$ cat config.mk
export PLATFORM = asap7
export DESIGN_NAME = key_guard_ctrl_flat
export DESIGN_NICKNAME = d
export VERILOG_FILES = /design/src/rtl/key_guard_ctrl_if.sv /design/src/rtl/key_guard_ctrl.sv /design/src/flat_wrapper.sv
export SDC_FILE = /design/constraint.sdc
export NUM_CORES = 1
export LEC_CHECK = 0
export BUFFER_PORTS_ARGS = -buffer_cell BUFx4_ASAP7_75t_R
export CAP_MARGIN = 20
export CORE_MARGIN = 1
export CORE_UTILIZATION = 60
export CORNER = BC
export DETAILED_ROUTE_END_ITERATION = 10
export GPL_ROUTABILITY_DRIVEN = 0
export HOLD_SLACK_MARGIN = 6.0
export PLACE_DENSITY = 0.92
export SLEW_MARGIN = 30
export SYNTH_ARGS = -nofsm -noshare
export SYNTH_HDL_FRONTEND = slang
export SYNTH_SLANG_ARGS = --single-unit
export TNS_END_PERCENT = 30
$ cat constraint.sdc
# times in ps, capacitances in fF
create_clock -name c -period 280 [get_ports c]
set_input_delay 28 -clock c [delete_from_list [all_inputs] [get_ports c]]
set_output_delay 28 -clock c [all_outputs]
set_load 5 [all_outputs]
$ cat src/rtl/key_guard_ctrl_if.sv
// ---------------------------------------------------------------------------
// key_guard_ctrl_if
//
// Bundles the handshake and status signals of key_guard_ctrl so the
// controller and its environment connect through one port.
//
//   enroll_req   master->slave  level request to load enroll_code
//   enroll_code  master->slave  code to store (KW bits)
//   chk_start    master->slave  one-cycle pulse: a code enters the comparator
//   res_in       master->slave  comparator match result (1 = equal)
//   memy_out     slave->master  stored key, feeds the comparator key register
//   enroll_ack   slave->master  one-cycle pulse: enrollment done
//   key_valid    slave->master  a key has been enrolled since reset
//   grant        slave->master  one-cycle pulse: check matched
//   deny         slave->master  one-cycle pulse: check failed or no key
//   locked       slave->master  high during lockout
//   fail_cnt     slave->master  consecutive-fail count
//
// The master modport is the environment (stimulus side); the slave modport
// is the controller.
// ---------------------------------------------------------------------------
interface key_guard_ctrl_if #(
    parameter int KW       = 4,
    parameter int MAX_FAIL = 3
);
    localparam int FW = $clog2(MAX_FAIL + 1);

    logic          enroll_req;
    logic [KW-1:0] enroll_code;
    logic          chk_start;
    logic          res_in;
    logic [KW-1:0] memy_out;
    logic          enroll_ack;
    logic          key_valid;
    logic          grant;
    logic          deny;
    logic          locked;
    logic [FW-1:0] fail_cnt;

    modport master (
        output enroll_req,
        output enroll_code,
        output chk_start,
        output res_in,
        input  memy_out,
        input  enroll_ack,
        input  key_valid,
        input  grant,
        input  deny,
        input  locked,
        input  fail_cnt
    );

    modport slave (
        input  enroll_req,
        input  enroll_code,
        input  chk_start,
        input  res_in,
        output memy_out,
        output enroll_ack,
        output key_valid,
        output grant,
        output deny,
        output locked,
        output fail_cnt
    );
endinterface

$ cat src/rtl/key_guard_ctrl.sv
// ---------------------------------------------------------------------------
// key_guard_ctrl
//
// Control stage wrapped around a KW-bit code comparator.
//   * Enrollment: a request/acknowledge handshake loads the stored key
//     (memy_out) that drives the comparator's key register.
//   * Checking: a chk_start pulse launches a compare; the comparator's match
//     output res_in is sampled CHK_LAT cycles later and turned into a single
//     grant or deny pulse on the following cycle.
//   * Lockout: MAX_FAIL consecutive denies hold the block locked for
//     LOCK_CYCLES cycles, during which checks and enrollments are refused.
//
// Ports
//   c      : clock, all state changes on the rising edge
//   rst_n  : asynchronous active-low reset; release is expected to be
//            synchronised to c upstream
//   bus    : key_guard_ctrl_if.slave (enroll_req, enroll_code, chk_start,
//            res_in in; memy_out, enroll_ack, key_valid, grant, deny,
//            locked, fail_cnt out). All outputs are registered.
//
// Parameters
//   KW          : key/code width, equal to the comparator width
//   CHK_LAT     : cycles from chk_start to a valid res_in (>= 1)
//   MAX_FAIL    : consecutive denies that trigger lockout (>= 1)
//   LOCK_CYCLES : lockout duration in cycles (>= 1)
// ---------------------------------------------------------------------------
module key_guard_ctrl #(
    parameter int KW          = 4,
    parameter int CHK_LAT     = 2,
    parameter int MAX_FAIL    = 3,
    parameter int LOCK_CYCLES = 16
) (
    input  logic            c,
    input  logic            rst_n,
    key_guard_ctrl_if.slave bus
);
    localparam int FW = $clog2(MAX_FAIL + 1);
    localparam int TW = $clog2(LOCK_CYCLES + 1);
    localparam int CW = (CHK_LAT > 1) ? $clog2(CHK_LAT) : 1;

    localparam logic [2:0] st_nokey  = 3'd0;
    localparam logic [2:0] st_enroll = 3'd1;
    localparam logic [2:0] st_armed  = 3'd2;
    localparam logic [2:0] st_check  = 3'd3;
    localparam logic [2:0] st_locked = 3'd4;

    logic [2:0]    state_reg,  state_next;
    logic [KW-1:0] memy_reg,   memy_next;
    logic          ack_reg,    ack_next;
    logic          valid_reg,  valid_next;
    logic          grant_reg,  grant_next;
    logic          deny_reg,   deny_next;
    logic          locked_reg, locked_next;
    logic [FW-1:0] fail_reg,   fail_next;
    logic [CW-1:0] lat_reg,    lat_next;
    logic [TW-1:0] timer_reg,  timer_next;
    // Set once enroll_req has been observed low since the last accepted
    // enrollment; a request still held high after its ack is not re-taken.
    logic          req_ok_reg, req_ok_next;

    logic          enroll_go;

    assign enroll_go = bus.enroll_req & req_ok_reg;

    always_comb begin
        state_next  = state_reg;
        memy_next   = memy_reg;
        ack_next    = 1'b0;
        valid_next  = valid_reg;
        grant_next  = 1'b0;
        deny_next   = 1'b0;
        locked_next = locked_reg;
        fail_next   = fail_reg;
        lat_next    = lat_reg;
        timer_next  = timer_reg;
        req_ok_next = req_ok_reg | ~bus.enroll_req;

        case (state_reg)
            st_nokey: begin
                if (enroll_go) begin
                    state_next  = st_enroll;
                    memy_next   = bus.enroll_code;
                    ack_next    = 1'b1;
                    valid_next  = 1'b1;
                    req_ok_next = 1'b0;
                end else if (bus.chk_start) begin
                    // No key to compare against: refuse without counting.
                    deny_next = 1'b1;
                end
            end

            st_enroll: begin
                // Single-cycle state; ack and key_valid were raised on entry.
                state_next = st_armed;
            end

            st_armed: begin
                // A check takes priority over a simultaneous re-key; the
                // request stays qualified and is taken after the check.
                if (bus.chk_start) begin
                    state_next = st_check;
                    lat_next   = CW'(CHK_LAT - 1);
                end else if (enroll_go) begin
                    state_next  = st_enroll;
                    memy_next   = bus.enroll_code;
                    ack_next    = 1'b1;
                    valid_next  = 1'b1;
                    fail_next   = '0;
                    req_ok_next = 1'b0;
                end
            end

            st_check: begin
                if (lat_reg == '0) begin
                    if (bus.res_in) begin
                        grant_next = 1'b1;
                        fail_next  = '0;
                        state_next = st_armed;
                    end else begin
                        deny_next = 1'b1;
                        if (fail_reg >= FW'(MAX_FAIL - 1)) begin
                            // This deny completes the run: saturate and lock.
                            fail_next   = FW'(MAX_FAIL);
                            locked_next = 1'b1;
                            timer_next  = TW'(LOCK_CYCLES);
                            state_next  = st_locked;
                        end else begin
                            fail_next  = fail_reg + FW'(1);
                            state_next = st_armed;
                        end
                    end
                end else begin
                    lat_next = lat_reg - CW'(1);
                end
            end

            st_locked: begin
                // The timer is loaded with LOCK_CYCLES on entry, so leaving
                // on the edge where it would hit zero gives exactly
                // LOCK_CYCLES cycles of locked high.
                if (timer_reg <= TW'(1)) begin
                    timer_next  = '0;
                    locked_next = 1'b0;
                    fail_next   = '0;
                    state_next  = st_armed;
                end else begin
                    timer_next = timer_reg - TW'(1);
                end
            end

            default: begin
                state_next = st_nokey;
            end
        endcase
    end

    always_ff @(posedge c or negedge rst_n) begin
        if (!rst_n) begin
            state_reg  <= st_nokey;
            memy_reg   <= '0;
            ack_reg    <= 1'b0;
            valid_reg  <= 1'b0;
            grant_reg  <= 1'b0;
            deny_reg   <= 1'b0;
            locked_reg <= 1'b0;
            fail_reg   <= '0;
            lat_reg    <= '0;
            timer_reg  <= '0;
            // No ack has happened yet, so the first request qualifies.
            req_ok_reg <= 1'b1;
        end else begin
            state_reg  <= state_next;
            memy_reg   <= memy_next;
            ack_reg    <= ack_next;
            valid_reg  <= valid_next;
            grant_reg  <= grant_next;
            deny_reg   <= deny_next;
            locked_reg <= locked_next;
            fail_reg   <= fail_next;
            lat_reg    <= lat_next;
            timer_reg  <= timer_next;
            req_ok_reg <= req_ok_next;
        end
    end

    assign bus.memy_out   = memy_reg;
    assign bus.enroll_ack = ack_reg;
    assign bus.key_valid  = valid_reg;
    assign bus.grant      = grant_reg;
    assign bus.deny       = deny_reg;
    assign bus.locked     = locked_reg;
    assign bus.fail_cnt   = fail_reg;

endmodule
$ cat src/flat_wrapper.sv
// flat-port wrapper written by rule: the top's interface ports become plain ports
module key_guard_ctrl_flat 
#(
    parameter int KW          = 4,
    parameter int CHK_LAT     = 2,
    parameter int MAX_FAIL    = 3,
    parameter int LOCK_CYCLES = 16
)
  (c, rst_n, bus_enroll_req, bus_enroll_code, bus_chk_start, bus_res_in, bus_memy_out, bus_enroll_ack, bus_key_valid, bus_grant, bus_deny, bus_locked, bus_fail_cnt);
  key_guard_ctrl_if #(.KW(KW), .MAX_FAIL(MAX_FAIL)) bus_i ();
  input  logic c;
  input  logic rst_n;
  input wire logic [$bits(bus_i.enroll_req)-1:0] bus_enroll_req;
  input wire logic [$bits(bus_i.enroll_code)-1:0] bus_enroll_code;
  input wire logic [$bits(bus_i.chk_start)-1:0] bus_chk_start;
  input wire logic [$bits(bus_i.res_in)-1:0] bus_res_in;
  output wire logic [$bits(bus_i.memy_out)-1:0] bus_memy_out;
  output wire logic [$bits(bus_i.enroll_ack)-1:0] bus_enroll_ack;
  output wire logic [$bits(bus_i.key_valid)-1:0] bus_key_valid;
  output wire logic [$bits(bus_i.grant)-1:0] bus_grant;
  output wire logic [$bits(bus_i.deny)-1:0] bus_deny;
  output wire logic [$bits(bus_i.locked)-1:0] bus_locked;
  output wire logic [$bits(bus_i.fail_cnt)-1:0] bus_fail_cnt;
  assign bus_i.enroll_req = bus_enroll_req;
  assign bus_i.enroll_code = bus_enroll_code;
  assign bus_i.chk_start = bus_chk_start;
  assign bus_i.res_in = bus_res_in;
  assign bus_memy_out = bus_i.memy_out;
  assign bus_enroll_ack = bus_i.enroll_ack;
  assign bus_key_valid = bus_i.key_valid;
  assign bus_grant = bus_i.grant;
  assign bus_deny = bus_i.deny;
  assign bus_locked = bus_i.locked;
  assign bus_fail_cnt = bus_i.fail_cnt;
  key_guard_ctrl #(.KW(KW), .CHK_LAT(CHK_LAT), .MAX_FAIL(MAX_FAIL), .LOCK_CYCLES(LOCK_CYCLES)) u_core (.c(c), .rst_n(rst_n), .bus(bus_i));
endmodule
## Word level (Yosys, flattened, before mapping)

Index checks and enable logic that the tools add are counted.

- Output and inout port bits: 11
- Logic and storage cells: 88
- Bits of input ports: 9
- Flip-flop bits (word level): 21

- Eq/ne operators: 11
- Muxes and demuxes: 47
- Reduce and logical (&&, ||, !) cells: 11
- Add/sub/neg operators: 3
- Magnitude comparators: 2
- Bitwise gates (word level): 3

Operators by type and width:

| kind | number |
|---|---|
| $mux 5 | 4 |
| $mux 1 | 19 |
| $mux 3 | 6 |
| $pmux 3 s5 | 1 |
| $mux 2 | 6 |
| $pmux 1 s2 | 6 |
| $pmux 5 s2 | 1 |
| $reduce_and 5->1 | 2 |
| $mux 4 | 2 |
| $ne 2x2->1 const B | 4 |
| $pmux 4 s2 | 1 |
| $eq 3x2->1 const B | 2 |
| $ne 2x1->1 const B | 3 |
| $pmux 2 s3 | 1 |
| $reduce_and 2->1 | 3 |
| $reduce_bool 2->1 | 3 |
| $le 5x1->1 const B | 1 |
| $sub 5x1->5 const B | 1 |
| $reduce_and 4->1 | 1 |
| $eq 3x1->1 const B | 1 |
| $eq 3x3->1 const B | 1 |
| $logic_not 3->1 | 1 |
| $reduce_bool 3->1 | 1 |
| $add 2x1->2 const B | 1 |
| 5 further kinds | 5 |

## Depth between registers and ports, before layout

Gate-level depths: netlist of the first run.

- Depth in word-level cells: 5
- Mapped depth: 5
- Depth with buffers taken out: 4

## Worst setup path after synthesis of the first run

No wires, ideal clock.

- Path type: register to register
- From: register u_core.state_reg[1]
- To: register u_core.fail_reg[1] (netlist: u_core.bus.fail_cnt[1])
- Cell stages (with the launch flop): 5
- Path buffers: 0
- Arrival: 152.3 ps
- Path slack: 112.3 ps
- Library setup time: 15.3 ps
- Path through: DFFASRHQNx1 NAND2x1 OR5x1 AO221x1 AOI22x1

- Cells in the longest elaborated chain, start to end: 3
- Elaborated cells on any way between the ends: 10
- Classes of those cells: eq/ne: 7; mux: 1; reduce/logical: 2

Ends and longest elaborated chain:

| item | RTL line | text |
|---|---|---|
| from (decl) | key_guard_ctrl.sv:47 | `logic [2:0] state_reg, state_next;` |
| from (signal assigned) | key_guard_ctrl.sv:159 | `state_reg <= st_nokey;` |
| from (signal assigned) | key_guard_ctrl.sv:172 | `state_reg <= state_next;` |
| $eq 3x2->1 or $eq 3x3->1 (tied branches) | key_guard_ctrl.sv:78 | `case (state_reg)` |
| $ne 2x1->1 (no source line) (tied with other cells) | -- |  |
| $reduce_and 5->1 (no source line) | -- |  |
| to (signal assigned) | key_guard_ctrl.sv:179 | `fail_reg <= fail_next;` |
| to (decl) | key_guard_ctrl.sv:54 | `logic [FW-1:0] fail_reg, fail_next;` |

Several ways; a longest one is shown, not always the timed one.
A chain may end at the register's enable or synchronous reset.

## Worst setup path in the final report of the first run

- From: register u_core.state_reg[2]
- To: register u_core.timer_reg[2]

- Cells in the longest elaborated chain, start to end: 3
- Elaborated cells on any way between the ends: 8
- Classes of those cells: eq/ne: 5; mux: 1; reduce/logical: 2

Ends and longest elaborated chain:

| item | RTL line | text |
|---|---|---|
| $eq 3x2->1 or $eq 3x3->1 (tied branches) | key_guard_ctrl.sv:78 |  |
| $ne 2x1->1 (no source line) (tied with other cells) | -- |  |
| $reduce_and 4->1 (no source line) | -- |  |
| to (signal assigned) | key_guard_ctrl.sv:181 | `timer_reg <= timer_next;` |
| to (decl) | key_guard_ctrl.sv:56 | `logic [TW-1:0] timer_reg, timer_next;` |

Several ways; a longest one is shown, not always the timed one.

==> reports/summary.txt, run 1 <==
ROUTE
------------------------------------------------------------------------------------
Routed len/inst                                                              1.44 um
Count of antenna-violating nets left after detailed routing                        0
Detailed Routing Iterations Pass 1                                                 3
Via density                                                                     6.22
Total detailed-routing wirelength                                             273 um
Number of DRC violations after detailed routing                                    0
Total vias in the final route                                                   1181
Number of DRC markers in iteration 0                                              26

GRT
------------------------------------------------------------------------------------
GRT Util Overall                                                               6.94%
Wire length of the first global-routing pass                                  461 um
Largest net degree at the start of global routing                                 22
Vias in the first global route                                                  1094
Total congestion overflow after global routing                                     0

WORST SETUP PATH
------------------------------------------------------------------------------------
CP endpoint kind                                                                flop
CP max FO                                                                         15
Launching element of the worst setup path                               u_core.state_reg[2]
Critical-path cell list                                                 INVx1 > OR5x1 > AO32x1 > AO21x2
Critical path depth in cells                                                       4
Data arrival time at the worst-slack endpoint                                 229 ps
Required time of the worst setup path                                         314 ps
Kind of cell adding the most delay to the critical path                   flip-flops
Buf+Inv Stages, Crit Path                                                          1
Crit path to                                                            u_core.timer_reg[2]
Reg2reg setup slack                                                            85 ps
Crit Reg-Reg Startpoint                                                 u_core.state_reg[2]
Worst-path cell with the longest stage delay                            DFFASRHQNx1_ASAP7_75t_R
Type of the worst setup path                                            flop to flop
Delay of the slowest critical-path stage                                       78 ps
Terminus of the critical flop-to-flop path                              u_core.timer_reg[2]
Reg2Reg Depth                                                                      4
Nature of the critical path startpoint                                          flop

LOGIC SYNTHESIS
------------------------------------------------------------------------------------
Count of cell types in the netlist                                                27
Most numerous cell types in the synthesized netlist                     INVx1_ASAP7_75t_R, DFFASRHQNx1_ASAP7_75t_R, AND3x1_ASAP7_75t_R
Top flip-flop cell by instance count after synthesis                    DFFASRHQNx1_ASAP7_75t_R
#FFs+latches synth                                                                21
Yosys top cell by area                                                  DFFASRHQNx1_ASAP7_75t_R
Synth Cell Area                                                            15.8 um^2
Post-synthesis instance total                                                    112
Most frequent cell after synthesis                                      INVx1_ASAP7_75t_R
Number of warnings issued by yosys                                                 1
Share of flip-flops with an asynchronous set or reset after synthesis           100%
Average cell area after synthesis                                         0.141 um^2
Post-synth top area share                                                      50.4%
Post-synthesis sequential area ratio                                           50.4%
Area contributors post-synth                                            DFFASRHQNx1_ASAP7_75t_R, AND3x1_ASAP7_75t_R, INVx1_ASAP7_75t_R

TIMING
------------------------------------------------------------------------------------
Worst Slack Setup Final                                                      85.3 ps
Crit share post-route                                                          69.5%
Measured slew at the worst slew-check pin                                    79.7 ps
Final max-slew violation count                                                     0
Total negative slack                                                            0 ps
Clock period minus final worst setup slack                                    195 ps
Max-Slew Margin vs Limit                                                       75.1%
Setup Viol. Count Final                                                            0
Worst Skew                                                                   3.07 ps
Max frequency                                                               5140 MHz
Unrepaired setup endpoints after global routing                                   no
Endpoints failing hold                                                             0

PLACED DESIGN
------------------------------------------------------------------------------------
Worst slack at placement                                                     89.5 ps
Sum of net half-perimeters after detailed placement                           206 um
Number of port buffers                                                            19

CLOCKING
------------------------------------------------------------------------------------
# resized after CTS                                                                0
Skew-Pair Late Insertion Delay                                                 35 ps
Clock slew seen by the registers of the worst setup and hold paths             26 ps
Depth of the CTS H-tree                                                            1
TritonCTS clock tree                                                           built
Clock buffer count from CTS                                                        3
Max Root-Sink Buffers                                                              2
Count of clock tree sinks                                                         21
Clock root buffer master                                                BUFx2_ASAP7_75t_R

FINAL LAYOUT
------------------------------------------------------------------------------------
# diodes                                                                           0
Fraction of layout cells with a size suffix above 1                            24.7%
Post-layout nets                                                                 164
Number of filler cells placed in the layout                                      111
Largest register FFs                                                               5
Area added between synthesis and finish                                        26.4%

FLOORPLANNING
------------------------------------------------------------------------------------
Area enclosed by the die boundary                                          50.8 um^2
Initial standard-cell utilization of the core                                  64.0%
Placeable core region                                                      24.7 um^2
Standard-cell rows                                                                18
Height of the chip                                                           7.13 um
Top Ports                                                                         20
Die Span X                                                                   7.13 um

POWER AND IR DROP
------------------------------------------------------------------------------------
IR Drop Worst-Case VDD                                                       11.2 mV
Static leakage                                                               9.21 nW
Power per cell area                                                     26700 nW/um^2

RUN
------------------------------------------------------------------------------------
Max Cap Violations                                                                 0

STATUS
------------------------------------------------------------------------------------
Status                                                                     completed

MIN PATH
------------------------------------------------------------------------------------
Type of the worst min-delay path                                        input port to async pin

area by class of cell:
type / instances / area, um^2 / share of cell area, %
inverters: 24 / 1.05 / 5.26
multi-input cells: 63 / 6.44 / 32.3
well taps: 36 / 1.05 / 5.26
tie cells: 21 / 0.919 / 4.60
clock buffers: 4 / 0.452 / 2.26
repair buffers: 21 / 2.08 / 10.4
flip-flops and latches: 21 / 7.96 / 39.9
kinds of logic (layout without fill, tap and decap cells):
kind of cell | count (synthesis) | after routing | synth area share (%)
AND/OR/NAND/NOR | 34 | 34 | 20.3
other | 1 | 21 | 0.277
AO/OA/AOI/OAI | 29 | 29 | 20.5
flip-flops | 21 | 21 | 50.4
buffers and inverters | 27 | 49 | 8.49
how the worst min path moves through the flow:
stage	startpoint	end	slack, ps	depth (start not counted)
2_1_floorplan	rst_n	u_core.req_ok_reg	2	0
3_3_place_gp	rst_n	u_core.bus.fail_cnt[0]	37	1
3_5_place_dp	rst_n	u_core.bus.fail_cnt[1]	37	1
4_1_cts	rst_n	u_core.state_reg[2]	7	2
5_1_grt	rst_n	u_core.bus.fail_cnt[1]	6	2
6_report	rst_n	u_core.bus.fail_cnt[0]	6	2
placed cells by master, fill, tap and decap left out, drive strengths merged, types with 3 or more instances in the layout:
master / synthesis / routed
AO32: 3 / 3
AO21: 10 / 10
DFFASRHQN: 21 / 21
TIEHI: 1 / 21
AND3: 12 / 12
BUF: 3 / 25
INV: 24 / 24
NAND2: 9 / 9
OA21: 3 / 3
OR3: 3 / 3
OA211: 4 / 4
power breakdown:
group	internal [mW]	leakage (nW)	total [mW]	switching (mW)
registers	0.156	2.34	0.194	0.0378
clock network	0.0388	0.359	0.0735	0.0347
logic	0.124	6.52	0.265	0.142
stage by stage:
stage / area [um^2] / power, mW / util [%] / hold slack [ps] / std cells
final: 20.0 / 0.533 / 80.9 / 6.44 / 190
after global routing: 20.0 / 0.550 / 80.9 / 6.08 / 190
after CTS: 20.0 / 0.533 / 80.9 / 6.56 / 190
after detailed placement: 19.4 / 0.460 / 78.5 / 37.2 / 184
after global placement: 19.4 / 0.456 / 78.5 / 37.2 / 184
after floorplan: 16.7 / 0.400 / - / 2.21 / 132
routing by layer:
| metal | GRT usage (%) | wire length (um) | vias up |
|---|---|---|---|
| M7 | 0 | 0 | - |
| M6 | 0 | 0 | 0 |
| M5 | 2.11 | 9 | 0 |
| M4 | 1.90 | 31 | 18 |
| M3 | 15.0 | 142 | 82 |
| M2 | 14.7 | 90 | 635 |
| M1 | - | - | 446 |
what timing repair did:
action | CTS | global route
hold buffers | 2 | 0
hold endpoints to repair | 22 | 0
setup buffers | 0 | 0
(Power assumes the default switching activity.)
==> run 2: changes to the inputs <==
--- a/config.mk
+++ b/config.mk
@@ -8,12 +8,12 @@
 export BUFFER_PORTS_ARGS = -buffer_cell BUFx4_ASAP7_75t_R
 export CAP_MARGIN = 20
 export CORE_MARGIN = 1
-export CORE_UTILIZATION = 60
+export CORE_UTILIZATION = 50
 export CORNER = BC
 export DETAILED_ROUTE_END_ITERATION = 10
 export GPL_ROUTABILITY_DRIVEN = 0
 export HOLD_SLACK_MARGIN = 6.0
-export PLACE_DENSITY = 0.92
+export PLACE_DENSITY = 0.83
 export SLEW_MARGIN = 30
 export SYNTH_ARGS = -nofsm -noshare
 export SYNTH_HDL_FRONTEND = slang
==> constraint.sdc (replaced) <==
# times in ps, capacitances in fF
create_clock -name c -period 160 [get_ports c]
set_input_delay 16 -clock c [delete_from_list [all_inputs] [get_ports c]]
set_output_delay 16 -clock c [all_outputs]
set_load 5 [all_outputs]
==> run 2 against run 1 <==
The flow now finishes with violations (negative setup slack). Highest routed layer unchanged. Count of clock-buffer cells in the layout unchanged. Combinational power grew 110%. Clock skew increased by 0.085 ps. Critical endpoint is now u_core.bus.fail_cnt[1]. Final area rose by 9.9%. Non-clock buffer count grew 23. Flip-flop and latch count stayed put. Largest power group unchanged. Die area rose by 14%.
==> reports/summary.txt, run 2 (same netlist as run 1, synthesis figures left out) <==
STATUS
---------------------------------------------------------------------------------
Status                                                               finished with violations
Violated checks                                                      negative setup slack

GRT
---------------------------------------------------------------------------------
Largest net degree at the start of global routing                              22   unchanged
Vias in the first global route                                               1253   +15%
Wire length of the first global-routing pass                               528 um   +15%
Total congestion overflow after global routing                                  0   unchanged
GRT Util Overall                                                            6.92%   -0.018 points

FINAL LAYOUT
---------------------------------------------------------------------------------
# diodes                                                                        0   unchanged
Area added between synthesis and finish                                     38.9%
Number of filler cells placed in the layout                                   163   +47%
Most common cell after layout, fill and taps aside                   INVx1_ASAP7_75t_R
Commonest non-fill, non-tap cells in the layout                      INVx1_ASAP7_75t_R, DFFASRHQNx1_ASAP7_75t_R, TIEHIx1_ASAP7_75t_R
Sequential cell area                                                    7.96 um^2   unchanged
Post-layout nets                                                              187   +14%
Fraction of layout cells with a size suffix above 1                         35.0%   +10 points
Largest register FFs                                                            5   unchanged
Area used by multi-input combinational logic                            6.46 um^2   +0.23%
Total non-filler cell area in the finished layout                       21.9 um^2   +9.9%

WORST SETUP PATH
---------------------------------------------------------------------------------
Buf+Inv Stages, Crit Path                                                       0   -1
Data arrival time at the worst-slack endpoint                              186 ps   -43 ps
Required time of the worst setup path                                      184 ps   -130 ps
Reg2reg setup slack                                                         -2 ps   -87 ps
Crit Reg-Reg Startpoint                                              u_core.state_reg[0]
Worst-path cell with the longest stage delay                         DFFASRHQNx1_ASAP7_75t_R
CP max FO                                                                       5   -10
Crit path to                                                         u_core.bus.fail_cnt[1]
Critical-path cell list                                              NAND2x1 > OR5x1 > AO221x1 > AOI22x1
Nature of the critical path startpoint                                       flop
Type of the worst setup path                                         flop to flop
Launching element of the worst setup path                            u_core.state_reg[0]
Kind of cell adding the most delay to the critical path              simple AND/OR/NAND/NOR gates
Reg2Reg Depth                                                                   4   unchanged
CP endpoint kind                                                             flop
Terminus of the critical flop-to-flop path                           u_core.bus.fail_cnt[1]
Delay of the slowest critical-path stage                                    55 ps   -23 ps
Critical path depth in cells                                                    4   unchanged

CLOCKING
---------------------------------------------------------------------------------
Clock root buffer master                                             BUFx2_ASAP7_75t_R
Depth of the CTS H-tree                                                         1   unchanged
Clock slew seen by the registers of the worst setup and hold paths          26 ps   about the same
Skew-Pair Late Insertion Delay                                              35 ps   about the same
Count of clock tree sinks                                                      21   unchanged
Clock buffer count from CTS                                                     3   unchanged
Max Root-Sink Buffers                                                           2   unchanged
TritonCTS clock tree                                                        built

PLACED DESIGN
---------------------------------------------------------------------------------
Area of placed instances                                                20.8 um^2   +7.2%
Sum of net half-perimeters after detailed placement                        226 um   +10%
Number of port buffers                                                         19   unchanged

RUN
---------------------------------------------------------------------------------
Max Cap Violations                                                              0   unchanged

TIMING
---------------------------------------------------------------------------------
Unrepaired setup endpoints after global routing                               yes
Max-Slew Margin vs Limit                                                    77.6%   +2.5 points
Worst Slack Setup Final                                                  -2.17 ps   -87.5 ps
Clock period minus final worst setup slack                                 162 ps   -32.5 ps
Max frequency                                                            6170 MHz   +20%
Measured slew at the worst slew-check pin                                 71.6 ps   -8.13 ps
Crit share post-route                                                        101%   +32 points
Endpoints failing hold                                                          0   unchanged
Worst Skew                                                                3.16 ps   +0.0855 ps
Setup Viol. Count Final                                                         4   +4
Final max-slew violation count                                                  0   unchanged

FLOORPLANNING
---------------------------------------------------------------------------------
Top Ports                                                                      20   unchanged
Standard-cell rows                                                             20   +2
Initial standard-cell utilization of the core                               52.6%   -11 points
Die Span X                                                                7.62 um   +6.9%
Placeable core region                                                   30.0 um^2   +22%
Height of the chip                                                        7.62 um   +6.9%
Area enclosed by the die boundary                                       58.0 um^2   +14%

POWER AND IR DROP
---------------------------------------------------------------------------------
Overall power of the completed layout                                    0.974 mW   +83%
Power per cell area                                                  44400 nW/um^2   +66%
IR Drop Worst-Case VDD                                                    22.0 mV   +96%
Static leakage                                                            11.4 nW   +23%

ROUTE
---------------------------------------------------------------------------------
Count of antenna-violating nets left after detailed routing                     0   unchanged
Total vias in the final route                                                1251   +5.9%
Via density                                                                  5.76   -7.3%
Number of DRC violations after detailed routing                                 0   unchanged
Detailed Routing Iterations Pass 1                                              3   unchanged
Total detailed-routing wirelength                                          300 um   +9.9%
Number of DRC markers in iteration 0                                           18   -31%
Routed len/inst                                                           1.38 um   -3.8%

MIN PATH
---------------------------------------------------------------------------------
Type of the worst min-delay path                                     input port to flop

## run 2: cell count changes in the layout (fill, tap and decap cells not counted), sizes merged
cell,delta
BUF,+23
## run 2: how the worst min path moves through the flow
stage	cells past startpoint	slack, ps	endpoint	startpoint
2_1_floorplan	0	-10	u_core.req_ok_reg	rst_n
3_3_place_gp	1	25	u_core.bus.fail_cnt[1]	rst_n
3_5_place_dp	1	25	u_core.bus.fail_cnt[1]	rst_n
4_1_cts	3	7	u_core.bus.grant	bus_res_in
5_1_grt	3	6	u_core.bus.grant	bus_res_in
6_report	3	7	u_core.bus.grant	bus_res_in
## run 2: power by group
group	internal (mW)	switching, mW
clock	0.0335	0.0593
sequential	0.273	0.0502
combinational	0.277	0.280
total	0.584	0.390
## run 2: cell type report
type | count | area share (%)
sequential | 21 | 36.3
tie | 21 | 4.19
multi-input combinational | 63 | 29.5
timing repair buffer | 44 | 18.6
clock buffer | 4 | 1.33
inverter | 24 | 4.79
tap | 40 | 5.32
## run 2: tightest hold or removal path, delay by kind of cell
family | cells | cell delay, ps
buf+inv | 2 | 29
simple gates | 1 | 12
## run 2: stage by stage
| stage | TNS [ps] | instances | hold WS [ps] | utilization (%) | setup slack [ps] |
|---|---|---|---|---|---|
| final | -3.23 | 217 | 7.28 | 73.0 | -2.17 |
| after global routing | -39.5 | 217 | 6.11 | 73.0 | -6.59 |
| after CTS | -1.56 | 216 | 6.99 | 72.6 | -1.17 |
| after detailed placement | 0 | 202 | 24.7 | 69.1 | 0.862 |
| after global placement | 0 | 202 | 25.2 | 69.1 | 3.24 |
| after floorplan | -6.88 | 132 | -9.79 | - | -3.74 |
## run 2: what timing repair did
action | 4_1_cts | 5_1_grt
endpoints found under the hold margin | 27 | 0
pin swaps | 0 | 7
cloned | 0 | 0
resized for setup | 0 | 2
hold buffers | 9 | 0
endpoints found under the setup margin | 6 | 12
setup buffers | 1 | 1
## run 2: routing by layer
layer  up-vias  wire (um)  global-route usage (%)
M6           0          0                       0
M1         492          -                       -
M2         670         95                    14.0
M3          72        161                    14.9
M4          17         26                    1.63
M7           -          0                       0
M5           0         17                    3.17
==> run 3: changes to the inputs <==
--- a/config.mk
+++ b/config.mk
@@ -7,13 +7,16 @@
 export LEC_CHECK = 0
 export BUFFER_PORTS_ARGS = -buffer_cell BUFx4_ASAP7_75t_R
 export CAP_MARGIN = 20
+export CELL_PAD_IN_SITES_DETAIL_PLACEMENT = 1
+export CELL_PAD_IN_SITES_GLOBAL_PLACEMENT = 2
 export CORE_MARGIN = 1
-export CORE_UTILIZATION = 50
+export CORE_UTILIZATION = 33
 export CORNER = BC
+export CTS_CLUSTER_SIZE = 20
 export DETAILED_ROUTE_END_ITERATION = 10
 export GPL_ROUTABILITY_DRIVEN = 0
 export HOLD_SLACK_MARGIN = 6.0
-export PLACE_DENSITY = 0.83
+export PLACE_DENSITY = 0.82
 export SLEW_MARGIN = 30
 export SYNTH_ARGS = -nofsm -noshare
 export SYNTH_HDL_FRONTEND = slang
==> run 3 against run 2 <==
The flow now finishes without violations. Final cell count is 7.4% higher. Critical path depth did not move. Global-route usage is 1.2 points lower. Die area grew 37%. Worst hold slack gained 2.8 ps. Sequential share of layout area fell by 1.7 points. First-iteration DRC count shrank 39%. Sequential power about the same. Flip-flop and latch count is the same. Via count rose by 0.80%. Count of clock-buffer cells in the layout unchanged. Largest cell class unchanged.
==> reports/summary.txt, run 3 (same netlist as run 1, synthesis figures left out) <==
FINAL LAYOUT
---------------------------------------------------------------------------------
Largest register FFs                                                            5   unchanged
Number of filler cells placed in the layout                                   341   +110%
Commonest non-fill, non-tap cells in the layout                      INVx1_ASAP7_75t_R, DFFASRHQNx1_ASAP7_75t_R, TIEHIx1_ASAP7_75t_R
Post-layout nets                                                              193   +3.2%
# diodes                                                                        0   unchanged
Area added between synthesis and finish                                     45.9%
Most common cell after layout, fill and taps aside                   INVx1_ASAP7_75t_R
Sequential cell area                                                    7.96 um^2   unchanged
Total non-filler cell area in the finished layout                       23.0 um^2   +5.1%
Fraction of layout cells with a size suffix above 1                         37.2%   +2.1 points
Area used by multi-input combinational logic                            6.58 um^2   +1.8%
Final core utilization                                                      49.8%   -23 points

WORST SETUP PATH
---------------------------------------------------------------------------------
Terminus of the critical flop-to-flop path                           u_core.bus.fail_cnt[1]
Type of the worst setup path                                         flop to flop
Nature of the critical path startpoint                                       flop
Crit Reg-Reg Startpoint                                              u_core.timer_reg[1]
CP max FO                                                                       4   -1
Required time of the worst setup path                                      183 ps   about the same
Reg2reg setup slack                                                          1 ps   +3 ps
CP endpoint kind                                                             flop
Reg2Reg Depth                                                                   4   unchanged
Data arrival time at the worst-slack endpoint                              182 ps   -5 ps

CLOCKING
---------------------------------------------------------------------------------
Clock root buffer master                                             BUFx2_ASAP7_75t_R
Max Root-Sink Buffers                                                           2   unchanged
Clock buffer count from CTS                                                     3   unchanged
Clock slew seen by the registers of the worst setup and hold paths          27 ps   about the same
TritonCTS clock tree                                                        built
Count of clock tree sinks                                                      21   unchanged
Depth of the CTS H-tree                                                         1   unchanged
Skew-Pair Late Insertion Delay                                              35 ps   about the same

GRT
---------------------------------------------------------------------------------
GRT Util Overall                                                            5.69%   -1.2 points
Largest net degree at the start of global routing                              22   unchanged
Wire length of the first global-routing pass                               568 um   +7.6%
Vias in the first global route                                               1275   +1.8%
Total congestion overflow after global routing                                  0   unchanged

ROUTE
---------------------------------------------------------------------------------
Via density                                                                  5.41   -6.1%
Count of antenna-violating nets left after detailed routing                     0   unchanged
Number of DRC markers in iteration 0                                           11   -7
Total vias in the final route                                                1261   +0.80%
Detailed Routing Iterations Pass 1                                              2   -1
Routed len/inst                                                           1.47 um   +6.5%
Number of DRC violations after detailed routing                                 0   unchanged
Total detailed-routing wirelength                                          343 um   +14%

FLOORPLANNING
---------------------------------------------------------------------------------
Die Span X                                                                8.92 um   +17%
Standard-cell rows                                                             25   +25%
Top Ports                                                                      20   unchanged
Placeable core region                                                   46.3 um^2   +54%
Initial standard-cell utilization of the core                               34.1%   -18 points
Area enclosed by the die boundary                                       79.5 um^2   +37%
Height of the chip                                                        8.92 um   +17%

TIMING
---------------------------------------------------------------------------------
Total negative slack                                                         0 ps   +3.23 ps
Setup Viol. Count Final                                                         0   -4
Crit share post-route                                                       99.4%   -2.0 points
Clock period minus final worst setup slack                                 159 ps   -3.18 ps
Endpoints failing hold                                                          0   unchanged
Unrepaired setup endpoints after global routing                               yes
Max frequency                                                            6290 MHz   +2.0%
Max-Slew Margin vs Limit                                                    77.8%   +0.14 points
Worst Skew                                                                2.58 ps   -0.578 ps
Measured slew at the worst slew-check pin                                 71.2 ps   -0.434 ps
Final max-slew violation count                                                  0   unchanged

POWER AND IR DROP
---------------------------------------------------------------------------------
IR Drop Worst-Case VDD                                                    6.58 mV   -70%
Static leakage                                                            12.2 nW   +7.1%
Overall power of the completed layout                                     1.04 mW   +6.9%
Power per cell area                                                  45200 nW/um^2   +1.8%

PLACED DESIGN
---------------------------------------------------------------------------------
Sum of net half-perimeters after detailed placement                        264 um   +17%
Area of placed instances                                                21.1 um^2   +1.8%
Number of port buffers                                                         19   unchanged

STATUS
---------------------------------------------------------------------------------
Status                                                                  completed

MIN PATH
---------------------------------------------------------------------------------
Worst min-delay path startpoint                                      bus_chk_start
Type of the worst min-delay path                                     input port to flop
Worst Hold End                                                       u_core.lat_reg
Worst Hold Depth                                                                4   +1

RUN
---------------------------------------------------------------------------------
Max Cap Violations                                                              0   unchanged

==> run 3: cell count changes in the layout (fill, tap and decap cells not counted), sizes merged <==
cell / change
BUF: +6
==> run 3: area by class of cell <==
class	count	share of cell area [%]
inverters	24	4.56
well taps	50	6.33
clock buffers	4	1.96
multi-input cells	63	28.5
flip-flops and latches	21	34.6
tie cells	21	3.99
repair buffers	50	20.1
==> run 3: where the power goes <==
group | leakage (nW) | internal [mW] | total [mW] | switching [mW]
logic | 9.48 | 0.291 | 0.587 | 0.296
registers | 2.34 | 0.273 | 0.322 | 0.0488
clock network | 0.359 | 0.0679 | 0.132 | 0.0640
==> run 3: per-stage QoR <==
| stage | setup slack [ps] | std cells | hold slack (ps) |
|---|---|---|---|
| after floorplan | -3.74 | 132 | -9.79 |
| after global routing | -2.20 | 233 | 8.22 |
| after CTS | 0.439 | 227 | 6.67 |
| final | 1.01 | 233 | 10.0 |
| after detailed placement | 1.98 | 213 | 24.7 |
| after global placement | 5.92 | 213 | 24.6 |
==> run 3: worst max path at each step <==
stage | from | end | slack (ps) | cells past startpoint
floorplan | u_core.state_reg[0] | u_core.bus.fail_cnt[1] | -4 | 4
global placement | u_core.state_reg[0] | u_core.bus.fail_cnt[1] | 6 | 4
detailed placement | u_core.state_reg[0] | u_core.bus.fail_cnt[1] | 2 | 4
CTS | u_core.state_reg[1] | u_core.bus.fail_cnt[1] | 0.4 | 4
global route | u_core.timer_reg[1] | u_core.bus.fail_cnt[1] | -2 | 4
finish | u_core.timer_reg[1] | u_core.bus.fail_cnt[1] | 1 | 4
==> run 3: what timing repair did <==
item / CTS / global route
resized for setup: 0 / 3
pin swaps: 3 / 5
hold buffers: 9 / 1
endpoints found under the hold margin: 28 / 1
endpoints found under the setup margin: 1 / 7
setup buffers: 1 / 5
==> run 3: critical path, stage by stage, from the launching register on <==
cell and delay [ps]:
DFFASRHQNx1_ASAP7_75t_R 53, INVx1_ASAP7_75t_R 12, OR5x1_ASAP7_75t_R 43, AO221x1_ASAP7_75t_R 27, AOI22x1_ASAP7_75t_R 10
==> run 3: per-layer routing <==
layer | up-vias | routed length (um) | GRT usage [%]
M2 | 694 | 120 | 10.6
M1 | 503 | - | -
M7 | - | 0 | 0
M6 | 0 | 0 | 0
M4 | 19 | 16 | 1.47
M5 | 0 | 18 | 2.64
M3 | 45 | 187 | 12.8
